**config.mk**
```make
export PLATFORM = ihp-sg13g2
export DESIGN_NAME = regfile_write_arbiter
export DESIGN_NICKNAME = d
export VERILOG_FILES = /design/src/rtl/regfile_write_arbiter.sv
export SDC_FILE = /design/constraint.sdc
export NUM_CORES = 1
export LEC_CHECK = 0
export BUFFER_PORTS_ARGS = -buffer_cell sg13g2_buf_2
export CAP_MARGIN = 10
export CORE_ASPECT_RATIO = 1.1
export CORE_MARGIN = 22
export CORE_UTILIZATION = 62
export CTS_CLUSTER_SIZE = 6
export DETAILED_ROUTE_END_ITERATION = 12
export PLACE_DENSITY = 0.89
export SLEW_MARGIN = 25
export SYNTH_ARGS = -nofsm -noshare
export SYNTH_HDL_FRONTEND = slang
export SYNTH_SLANG_ARGS = --single-unit
```
**constraint.sdc**
```tcl
create_clock -name clk -period 2.2 [get_ports clk]
set_clock_uncertainty 0.1 [all_clocks]
set_input_delay 0.11 -clock clk [delete_from_list [all_inputs] [get_ports clk]]
set_output_delay 0.11 -clock clk [all_outputs]
set_load 0.03 [all_outputs]
```
**src/rtl/regfile_write_arbiter.sv**
```systemverilog
// rtl/regfile_write_arbiter.sv - shares the register file write port between WB and a queued multi-cycle unit
// Optional ARB_PERF_CNT_EN adds a saturating stall_cnt of forced-stall cycles.
module regfile_write_arbiter #(
    parameter int FIFO_DEPTH   = 4,
    parameter int STARVE_LIMIT = 8
) (
    input  logic        clk,
    input  logic        reset,
    input  logic        wb_we,
    input  logic [3:0]  wb_a,
    input  logic [31:0] wb_wd,
    input  logic        mc_valid,
    output logic        mc_ready,
    input  logic [3:0]  mc_a,
    input  logic [31:0] mc_wd,
    input  logic [3:0]  rd_a1,
    input  logic [3:0]  rd_a2,
    output logic        pend_hit,
    output logic        stall,
    output logic        we3,
    output logic [3:0]  a3,
    output logic [31:0] wd3,
    output logic        r15_drop
`ifdef ARB_PERF_CNT_EN
    ,
    output logic [15:0] stall_cnt
`endif
);

    localparam int PW = $clog2(FIFO_DEPTH);
    localparam int CW = PW + 1;
    localparam int SW = $clog2(STARVE_LIMIT + 1);

    typedef enum logic [1:0] {
        IDLE  = 2'd0,
        DRAIN = 2'd1,
        FORCE = 2'd2
    } state_t;

    state_t            state, state_next;
    logic [3:0]        fifo_a  [FIFO_DEPTH];
    logic [31:0]       fifo_wd [FIFO_DEPTH];
    logic [FIFO_DEPTH-1:0] fifo_vld;
    logic [PW-1:0]     wr_ptr, rd_ptr;
    logic [CW-1:0]     count, count_next;
    logic [SW-1:0]     starve, starve_next;

    logic fifo_empty, mc_hs, mc_push, mc_drop;
    logic forcing, wb_live, wb_grant, wb_drop, head_grant;

    assign fifo_empty = (count == '0);
    assign mc_ready   = (count < CW'(FIFO_DEPTH));
    assign mc_hs      = mc_valid & mc_ready;
    assign mc_push    = mc_hs & (mc_a != 4'd15);
    assign mc_drop    = mc_hs & (mc_a == 4'd15);

    // During a forced stall the pipeline re-presents its WB request next cycle.
    assign forcing    = (state == FORCE);
    assign wb_live    = wb_we & ~forcing;
    assign wb_grant   = wb_live & (wb_a != 4'd15);
    assign wb_drop    = wb_live & (wb_a == 4'd15);
    assign head_grant = ~fifo_empty & (forcing | ~wb_grant);
    assign stall      = forcing;

    always_comb begin
        count_next = count;
        if (mc_push && !head_grant) begin
            count_next = count + CW'(1);
        end else if (!mc_push && head_grant) begin
            count_next = count - CW'(1);
        end
    end

    always_comb begin
        starve_next = starve;
        if (fifo_empty || head_grant) begin
            starve_next = '0;
        end else if (starve < SW'(STARVE_LIMIT)) begin
            starve_next = starve + SW'(1);
        end
    end

    always_comb begin
        state_next = state;
        case (state)
            IDLE: begin
                if (mc_push) state_next = DRAIN;
            end
            DRAIN: begin
                if (starve_next == SW'(STARVE_LIMIT)) state_next = FORCE;
                else if (count_next == '0)             state_next = IDLE;
            end
            FORCE: begin
                state_next = (count_next == '0) ? IDLE : DRAIN;
            end
            default: state_next = IDLE;
        endcase
    end

    always_ff @(posedge clk or posedge reset) begin
        if (reset) begin
            state    <= IDLE;
            count    <= '0;
            starve   <= '0;
            wr_ptr   <= '0;
            rd_ptr   <= '0;
            fifo_vld <= '0;
        end else begin
            state  <= state_next;
            count  <= count_next;
            starve <= starve_next;
            if (head_grant) begin
                fifo_vld[rd_ptr] <= 1'b0;
                rd_ptr           <= rd_ptr + PW'(1);
            end
            if (mc_push) begin
                fifo_vld[wr_ptr] <= 1'b1;
                wr_ptr           <= wr_ptr + PW'(1);
            end
        end
    end

    // Payload storage needs no reset; validity lives in fifo_vld.
    always_ff @(posedge clk) begin
        if (mc_push) begin
            fifo_a[wr_ptr]  <= mc_a;
            fifo_wd[wr_ptr] <= mc_wd;
        end
    end

    always_comb begin
        pend_hit = 1'b0;
        for (int i = 0; i < FIFO_DEPTH; i++) begin
            if (fifo_vld[i] && (fifo_a[i] != 4'd15) &&
                ((fifo_a[i] == rd_a1) || (fifo_a[i] == rd_a2))) begin
                pend_hit = 1'b1;
            end
        end
    end

    always_ff @(posedge clk or posedge reset) begin
        if (reset) begin
            we3      <= 1'b0;
            a3       <= '0;
            wd3      <= '0;
            r15_drop <= 1'b0;
        end else begin
            we3      <= wb_grant | head_grant;
            r15_drop <= wb_drop | mc_drop;
            if (wb_grant) begin
                a3  <= wb_a;
                wd3 <= wb_wd;
            end else if (head_grant) begin
                a3  <= fifo_a[rd_ptr];
                wd3 <= fifo_wd[rd_ptr];
            end
        end
    end

`ifdef ARB_PERF_CNT_EN
    always_ff @(posedge clk or posedge reset) begin
        if (reset) begin
            stall_cnt <= '0;
        end else if (forcing && (stall_cnt != 16'hFFFF)) begin
            stall_cnt <= stall_cnt + 16'd1;
        end
    end
`endif

endmodule

```
==> run_results.csv, run 1 <==
group,metric,value,unit
run_status,outcome,"finished with violations",
run_status,violations,"fanout limit",
critical_path,critical-path-max-stage-delay,0.35,ns
floorplan,die_area,44800,um2
layout,num_antenna_cells,0,
critical_path,cp_cell_sequence,"dlygate4sd3_1 > buf_2 > nand4_1 > and2_1 > nand3_1 > buf_1 > buf_1 > mux2_1",
yosys,synthTopCellsByArea,"dfrbpq_1 (56%), mux2_1 (18%), mux4_1 (7.9%)",
placement,dp_hpwl,23.9,mm
sta,fin_ws,0.497,ns
critical_path,crit_slowest_cell,"dlygate4sd3_1",
drt,wl,35.1,mm
cts,clockRootBuffer,"buf_8",
floorplan,ios,125,
drt,drc_errors,0,
critical_path,cp-start-kind,"input pin",
cts,cts.sinks,199,
layout,syn_to_final_growth,25.9,%
yosys,yosysTopAreaCell,"dfrbpq_1",
power,p_per_area,709,nW/um2
placement,gp_congestion,0.526,
critical_path,critPathCaptureType,"flip-flop",
placement,portBuffers,124,
sta,maxSlewViolCount,0,
sta,drv_fanout,1,
critical_path,setup.worst_path.class,"input pin to flip-flop",
cts,clkTransAtPathRegs,0.03,ns
critical_path,worst-path-max-fanout,7,
min_path,hold_class,"input pin to flip-flop",
sta,period_share,0.774,
drt,viasPerCell,6.17,
cts,numCtsBuffers,49,
floorplan,die_w,204,um
cts,clk_latency,0.38,ns
placement,pre_cts_slack,0.567,ns
drt,drtIter0Drc,372,
power,vdd_drop_max,9.83,mV
grt,grt_first_pass_wirelength,53.7,mm
sta,setup_viol_count_final,0,
yosys,ys_seq_area_frac,0.559,
floorplan,nWellTaps,0,
grt,overflow,0,
yosys,synth_warnings,1,
yosys,synth_cell_types,33,
drt,wl_per_cell,32.0,um
yosys,ys_seq_elements,199,
drt,vias,6777,
grt,track_usage,0.105,
sta,period_needed,1.70,ns
critical_path,crit_arrival,1.85,ns
sta,max_freq,0.587,GHz
yosys,synthTopCellsByCount,"dfrbpq_1 (199), mux2_1 (172), a21oi_1 (43), xnor2_1 (37), mux4_1 (36)",
flow_run,cap_violations,0,
floorplan,core-area,27700,um2
placement,placed_cells,965,
grt,grt_pass1_vias,7146,
power,leakagePower,567,nW
critical_path,cp-startpoint,"mc_a[3]",
critical_path,worst_path_most_repeated_cell,"buf_1",
sta,relSlewSlack,0.853,
layout,fill_cells,942,
yosys,syn_inst,694,
sta,worst_pin_slew,0.368,ns
drt,drt_first_pass_iters,5,
layout,fin_cells,1098,
yosys,synth.avg_cell_area,25.1,um2
drt,drtAntennaViolNets,0,
critical_path,reg2regPathDepth,6,
critical_path,r2r_setup_slack,0.50,ns
yosys,synth.cell_area,17400,um2
layout,nets,1177,
critical_path,r2r-start,"rd_ptr[1]",
grt,grt_start_max_net_pins,17,
critical_path,r2r-end,"a3[1]",
cts,htreeDepth,5,
yosys,synthFlopType,"dfrbpq_1",
floorplan,start_util,0.629,
yosys,synth.most_common_cell,"dfrbpq_1",
floorplan,placementRows,46,
layout,drive_gt1_frac,0.169,
sta,rsz0062_at_grt,"false",
critical_path,endpoint,"fifo_wd[3][17]",
sta,fin_tns_setup,0,ns
cts,cts_tree,"done",
cts,cts.path.max_buffers,3,
yosys,synth_top_area_frac,0.559,
grt,antenna_found_initial,0,
cts,postCtsResizedCells,0,
floorplan,fp.dieH,220,um
critical_path,crit_required,2.35,ns
sta,hold_violations,0,
[cells by family (layout without fill, tap and decap cells)]
logic type,after synthesis,in the layout,synth area share
compound gates,61,61,0.0325
xor+xnor,39,39,0.0325
buf+inv,70,331,0.0578
flops,199,199,0.559
mux,208,208,0.258
other cells,1,144,0.000416
simple gates,116,116,0.0597
[placed cells by master (no fill, tap or decap), drive strengths merged, types with 4 or more instances in the layout]
cell type and n:
and2 23, buf 238, nor2 27, o21ai 12, xnor2 37, nor3 4
mux4 36, tiehi 144, or2 5, a22oi 5, dfrbpq 199, nand3 10
a21oi 43, nand2 14, mux2 172, nand4 15, dlygate4sd3 77, nor2b 9
inv 16
[registers in the layout, summed over array words and instances (netlist names)]
| name | count |
|---|---|
| count | 3 |
| fifo_wd | 128 |
| fifo_vld | 4 |
| r15_drop | 1 |
| wr_ptr | 2 |
| a3 | 4 |
| starve | 4 |
| rd_ptr | 2 |
| fifo_a | 16 |
| state | 2 |
| wd3 | 32 |
| we3 | 1 |
[how the worst min path moves through the flow]
stage | from | endpoint | slack (ns) | depth (start not counted)
finish | wb_a[0] | a3[0] | 0.18 | 4
global placement | state[0] | state[0] | 0.18 | 1
CTS | wb_a[2] | a3[2] | 0.16 | 4
global route | mc_wd[22] | fifo_wd[3][22] | 0.17 | 3
floorplan | wb_a[0] | a3[0] | 0.11 | 2
detailed placement | wb_a[0] | a3[0] | 0.18 | 3
[critical path: cells and delay by family]
kind	cells	cell delay [ns]
buf+inv	4	0.91
mux	1	0.21
simple gates	3	0.61
[per-layer routing]
| metal | up-vias | global-route usage | wire length, um |
|---|---|---|---|
| Metal5 | - | 0 | 1 |
| Metal2 | 3235 | 0.286 | 20200 |
| Metal3 | 198 | 0.146 | 13400 |
| Metal4 | 2 | 0.00706 | 1470 |
| Metal1 | 3342 | - | - |
[stage by stage]
step | area, um2 | power [W] | utilization | hold slack [ns]
floorplan | 18500 | 0.0111 | - | 0.106
global placement | 19100 | 0.0119 | 0.691 | 0.182
detailed placement | 19100 | 0.0120 | 0.691 | 0.185
CTS | 21900 | 0.0155 | 0.792 | 0.160
global route | 21900 | 0.0161 | 0.792 | 0.166
finish | 21900 | 0.0156 | 0.792 | 0.182
[power breakdown]
| part | internal (W) | switching, W |
|---|---|---|
| logic | 0.00242 | 0.00171 |
| clock network | 0.00217 | 0.00113 |
| registers | 0.00729 | 0.000822 |
[timing repair]
action / CTS / global route
hold buffers: 77 / 0
setup buffers: 0 / 0
endpoints found under the hold margin: 186 / 0
[cell type report]
class | count | area [um2] | share of cell area
Inverter | 9 | 61.7 | 0.00281
Multi-Input combinational cell | 424 | 6660 | 0.304
Sequential cell | 199 | 9750 | 0.444
Clock inverter | 7 | 38.1 | 0.00174
Timing Repair Buffer | 266 | 2870 | 0.131
Clock buffer | 49 | 1500 | 0.0686
Tie cell | 144 | 1050 | 0.0476
(Power assumes the default switching activity.)
==> run 2: changes to the inputs <==
--- a/config.mk
+++ b/config.mk
@@ -9,10 +9,10 @@
 export CAP_MARGIN = 10
 export CORE_ASPECT_RATIO = 1.1
 export CORE_MARGIN = 22
-export CORE_UTILIZATION = 62
+export CORE_UTILIZATION = 52
 export CTS_CLUSTER_SIZE = 6
 export DETAILED_ROUTE_END_ITERATION = 12
-export PLACE_DENSITY = 0.89
+export PLACE_DENSITY = 0.8
 export SLEW_MARGIN = 25
 export SYNTH_ARGS = -nofsm -noshare
 export SYNTH_HDL_FRONTEND = slang
==> constraint.sdc (replaced) <==
create_clock -name clk -period 1.5 [get_ports clk]
set_clock_uncertainty 0.1 [all_clocks]
set_input_delay 0.075 -clock clk [delete_from_list [all_inputs] [get_ports clk]]
set_output_delay 0.075 -clock clk [all_outputs]
set_load 0.03 [all_outputs]
==> run_results.csv, run 2 (synthesis gave the netlist of run 1 again) <==
group,metric,value,unit
power,leakagePower,861,nW
floorplan,core-area,32900,um2
layout,fill_cells,1425,
grt,antenna_found_initial,0,
drt,drt_first_pass_iters,4,
cts,cts.path.max_buffers,3,
floorplan,fp.dieH,236,um
grt,overflow,0,
power,vdd_drop_max,7.43,mV
run_status,violations,"fanout limit",
drt,drc_errors,0,
layout,finish.utilization,0.677,
grt,grt_start_max_net_pins,17,
layout,reg_top3,"fifo_wd (128), wd3 (32), fifo_a (16)",
cts,clk_latency,0.38,ns
placement,dp_hpwl,25.0,mm
critical_path,worst_path_most_repeated_cell,"buf_8",
run_status,outcome,"finished with violations",
cts,numCtsBuffers,49,
critical_path,r2r_setup_slack,0.1,ns
sta,drv_fanout,1,
layout,nets,1199,
cts,cts_tree,"done",
grt,grt_util_metal3,0.133,
floorplan,nWellTaps,0,
floorplan,start_util,0.529,
min_path,hold_start,"wb_a[0]",
layout,final_cell_mix,"dfrbpq_1 (183), mux2_1 (172), buf_2 (151)",
placement,portBuffers,124,
min_path,hold_end,"a3[0]",
placement,placed_area,19400,um2
sta,max_freq,0.714,GHz
cts,cts.sinks,199,
critical_path,critical-path-max-stage-delay,0.29,ns
layout,layout_commonest_cell,"dfrbpq_1",
floorplan,die_area,51600,um2
layout,regArea,9780,um2
drt,wl_per_cell,30.3,um
layout,largest_reg_flops,128,
critical_path,crit_arrival,1.56,ns
power,p_per_area,1020,nW/um2
layout,num_antenna_cells,0,
drt,viasPerCell,5.80,
sta,maxSlewViolCount,0,
critical_path,crit_slowest_cell,"nand3_1",
floorplan,die_w,219,um
sta,period_share,0.934,
grt,metal2_usage,0.232,
layout,syn_to_final_growth,27.9,%
placement,gp_congestion,0.525,
critical_path,critPathCaptureType,"flip-flop",
drt,drtAntennaViolNets,0,
flow_run,cap_violations,0,
sta,hold_violations,0,
grt,grt_first_pass_wirelength,51.9,mm
floorplan,placementRows,50,
drt,vias,6495,
drt,wl,34.0,mm
layout,drive_gt1_frac,0.211,
layout,top_register,"fifo_wd",
critical_path,r2r-start,"count[2]",
critical_path,crit_required,1.66,ns
grt,globalRoutemetal4Util,0.00279,
critical_path,cp_cell_sequence,"nor2b_2 > and2_1 > nand3_1 > buf_8 > buf_8 > mux2_1",
sta,setup_viol_count_final,0,
critical_path,setup.worst_path.class,"flip-flop to flip-flop",
critical_path,cp-start-kind,"flip-flop",
critical_path,r2r-end,"fifo_wd[3][9]",
sta,period_needed,1.40,ns
cts,clkTransAtPathRegs,0.03,ns
critical_path,worst-path-max-fanout,8,
sta,relSlewSlack,0.881,
grt,grt_pass1_vias,7085,
drt,drtIter0Drc,292,
layout,multi_input_area,6660,um2
layout,stdcell_area,22300,um2
critical_path,reg2regPathDepth,6,
cts,htreeDepth,5,
min_path,hold_class,"input pin to flip-flop",
cts,clockRootBuffer,"buf_8",
grt,top_usage_layer,"Metal2",
floorplan,ios,125,
sta,worst_pin_slew,0.298,ns
min_path,min_path_cells,4,
grt,track_usage,0.0890,
sta,fin_tns_setup,0,ns
## run 2: final cells by class
class	instances	area share
Sequential cell	199	0.439
Clock buffer	49	0.0675
Multi-Input combinational cell	424	0.299
Inverter	9	0.00277
Tie cell	144	0.0469
Clock inverter	7	0.00171
Timing Repair Buffer	288	0.144
## run 2: report_power, final
part           internal, W  switching, W
clock              0.00318       0.00162
sequential          0.0107       0.00116
combinational      0.00364       0.00247
## run 2: metrics by stage
stage	std cells	worst slack [ns]	hold WS [ns]	power, W
4_1_cts	1114	0.0118	0.124	0.0227
6_report	1120	0.0990	0.143	0.0228
3_5_place_dp	982	0.138	0.151	0.0178
2_1_floorplan	837	0.154	0.0706	0.0163
5_1_grt	1120	-0.00788	0.121	0.0237
3_3_place_gp	982	0.182	0.152	0.0176
## run 2: critical path, delay by kind of cell, from the launching register on
| family | cells | cell delay (ns) |
|---|---|---|
| AND/OR/NAND/NOR | 3 | 0.54 |
| buffers and inverters | 2 | 0.28 |
| flip-flops | 1 | 0.22 |
| multiplexers | 1 | 0.13 |
## run 2: what timing repair did
item,CTS,global route
setup buffers,0,6
hold buffers,76,0
hold endpoints to repair,185,0
endpoints found under the setup margin,0,1
resized for setup,0,16
## run 2: layer usage
metal | part of all wire | wire (um) | vias up
Metal5 | 0 | 0 | -
Metal4 | 0.025 | 835 | 0
Metal3 | 0.41 | 14100 | 96
Metal2 | 0.56 | 19100 | 3018
Metal1 | - | - | 3381
## run 2: worst max path at each step
stage,start,endpoint,slack (ns)
2_1_floorplan,reset,a3[0],0.15
3_3_place_gp,rd_ptr[1],wd3[17],0.18
3_5_place_dp,count[2],fifo_wd[3][15],0.14
4_1_cts,fifo_a[0][1],pend_hit,0.01
5_1_grt,fifo_a[2][1],pend_hit,-0.008
6_report,count[2],fifo_wd[3][9],0.1
==> run 3: changes to the inputs <==
--- a/config.mk
+++ b/config.mk
@@ -7,7 +7,7 @@
 export LEC_CHECK = 0
 export BUFFER_PORTS_ARGS = -buffer_cell sg13g2_buf_2
 export CAP_MARGIN = 10
-export CORE_ASPECT_RATIO = 1.1
+export CORE_ASPECT_RATIO = 2
 export CORE_MARGIN = 22
 export CORE_UTILIZATION = 52
 export CTS_CLUSTER_SIZE = 6
==> run_results.csv, run 3 (synthesis gave the netlist of run 1 again) <==
group,metric,value,unit
power,pwr-share-clk,0.209,
grt,grt_first_pass_wirelength,52.5,mm
critical_path,crit_arrival,1.59,ns
layout,multi_input_area,6660,um2
layout,stdcell_area,22400,um2
grt,overflow,0,
sta,hold_violations,0,
floorplan,fp.dieH,303,um
sta,relSlewSlack,0.861,
floorplan,die_w,173,um
floorplan,ios,125,
layout,reg_top3,"fifo_wd (128), wd3 (32), fifo_a (16)",
layout,largest_reg_flops,128,
critical_path,r2r-start,"state[0]",
layout,top_register,"fifo_wd",
power,intPower,0.0176,W
cts,cts.path.max_buffers,3,
sta,drv_fanout,1,
floorplan,die_area,52500,um2
critical_path,crit_required,1.65,ns
layout,regArea,9780,um2
layout,syn_to_final_growth,28.6,%
drt,viasPerCell,5.90,
placement,portBuffers,124,
flow_run,cap_violations,0,
floorplan,placementRows,68,
min_path,hold_class,"input pin to flip-flop",
layout,final_cell_mix,"dfrbpq_1 (184), mux2_1 (172), buf_2 (147)",
drt,drtAntennaViolNets,0,
drt,drc_errors,0,
layout,layout_commonest_cell,"dfrbpq_1",
placement,dp_hpwl,25.8,mm
layout,num_antenna_cells,0,
placement,placed_area,19500,um2
cts,cts.sinks,199,
power,switchingPower,0.00529,W
sta,fin_tns_setup,0,ns
run_status,violations,"fanout limit",
sta,timing.hold.ws,0.165,ns
power,switching_share,0.231,
cts,numCtsBuffers,49,
placement,placed_cells,979,
sta,setup_viol_count_final,0,
critical_path,cp-startpoint,"mc_a[3]",
cts,cts_tree,"done",
drt,drt_first_pass_iters,4,
critical_path,cp-start-kind,"input pin",
cts,clockRootBuffer,"buf_8",
sta,period_needed,1.43,ns
power,vdd_drop_max,15.6,mV
grt,antenna_found_initial,0,
cts,clk_latency,0.37,ns
sta,worst_pin_slew,0.347,ns
sta,maxSlewViolCount,0,
power,comb_power_share,0.272,
power,sequentialPowerShare,0.520,
cts,clkTransAtPathRegs,0.03,ns
grt,grt_pass1_vias,6981,
floorplan,core-area,33200,um2
drt,wl,34.3,mm
min_path,hold_start,"wb_a[1]",
grt,grt_start_max_net_pins,17,
critical_path,worst-path-max-fanout,8,
cts,htreeDepth,5,
layout,nets,1196,
drt,drtIter0Drc,355,
sta,period_share,0.957,
drt,wl_per_cell,30.7,um
drt,vias,6589,
sta,fin_ws,0.0651,ns
placement,gp_congestion,0.542,
layout,drive_gt1_frac,0.215,
power,p_per_area,1020,nW/um2
placement,pre_cts_slack,0.0485,ns
critical_path,critPathCaptureType,"flip-flop",
grt,track_usage,0.0888,
run_status,outcome,"finished with violations",
sta,max_freq,0.697,GHz
layout,fill_cells,1401,
floorplan,nWellTaps,0,
power,leakagePower,878,nW
floorplan,start_util,0.525,
layout,fin_cells,1117,
critical_path,setup.worst_path.class,"input pin to flip-flop",
[run 3: cell types whose count changed in the layout (fill, tap and decap cells not counted)]
| cell | before | now |
|---|---|---|
| buf_1 | 46 | 38 |
| dfrbpq_1 | 183 | 184 |
| buf_8 | 37 | 47 |
| dfrbpq_2 | 16 | 15 |
| buf_4 | 11 | 10 |
| buf_2 | 151 | 147 |
[run 3: final cells by class]
class / count / share of cell area
flip-flops and latches: 199 / 0.436
multi-input cells: 424 / 0.297
repair buffers: 285 / 0.148
clock buffers: 49 / 0.0671
tie cells: 144 / 0.0466
inverters: 9 / 0.00275
clock inverters: 7 / 0.00170
[run 3: per-layer routing]
| layer | track usage | wire length (um) | vias to the layer above |
|---|---|---|---|
| Metal1 | - | - | 3374 |
| Metal2 | 0.248 | 19700 | 3050 |
| Metal3 | 0.121 | 13300 | 165 |
| Metal4 | 0.00213 | 1250 | 0 |
| Metal5 | 0 | 0 | - |
[run 3: power groups by stage]
stage	sequential [W]	clock [W]	combinational, W
finish	0.0119	0.00478	0.00623
CTS	0.0119	0.00482	0.00617
global route	0.0121	0.00505	0.00671
floorplan	0.0117	0	0.00461
detailed placement	0.0119	0	0.00600
global placement	0.0119	0	0.00587
[run 3: final timing paths]
path / end / slack (ns) / depth (start not counted)
max: fifo_wd[1][11] / 0.07 / 8
min: a3[1] / 0.16 / 4
max reg2reg: wd3[5] / 0.15 / 8
min reg2reg: starve[3] / 0.20 / 2
max in group asynchronous: wd3[6] / 0.51 / 5
min in group asynchronous: wr_ptr[1] / 0.31 / 3
[run 3: worst max-delay path, stage by stage]
cell and delay [ns]:
dlygate4sd3_1 0.34, buf_2 0.08, nand4_1 0.30, and2_1 0.19, nand2_2 0.06, or2_2 0.19, buf_2 0.17, mux2_1 0.18
[run 3: per-stage QoR]
step | util | total power [W]
final | 0.675 | 0.0229
after global routing | 0.675 | 0.0239
after CTS | 0.673 | 0.0229
after detailed placement | 0.589 | 0.0179
after global placement | 0.589 | 0.0177
after floorplan | - | 0.0163
[run 3: what timing repair did]
action | in CTS | in global routing
hold buffers | 76 | 0
gates resized for setup | 0 | 15
endpoints found under the hold margin | 187 | 0
setup buffers | 0 | 6
endpoints found under the setup margin | 0 | 1
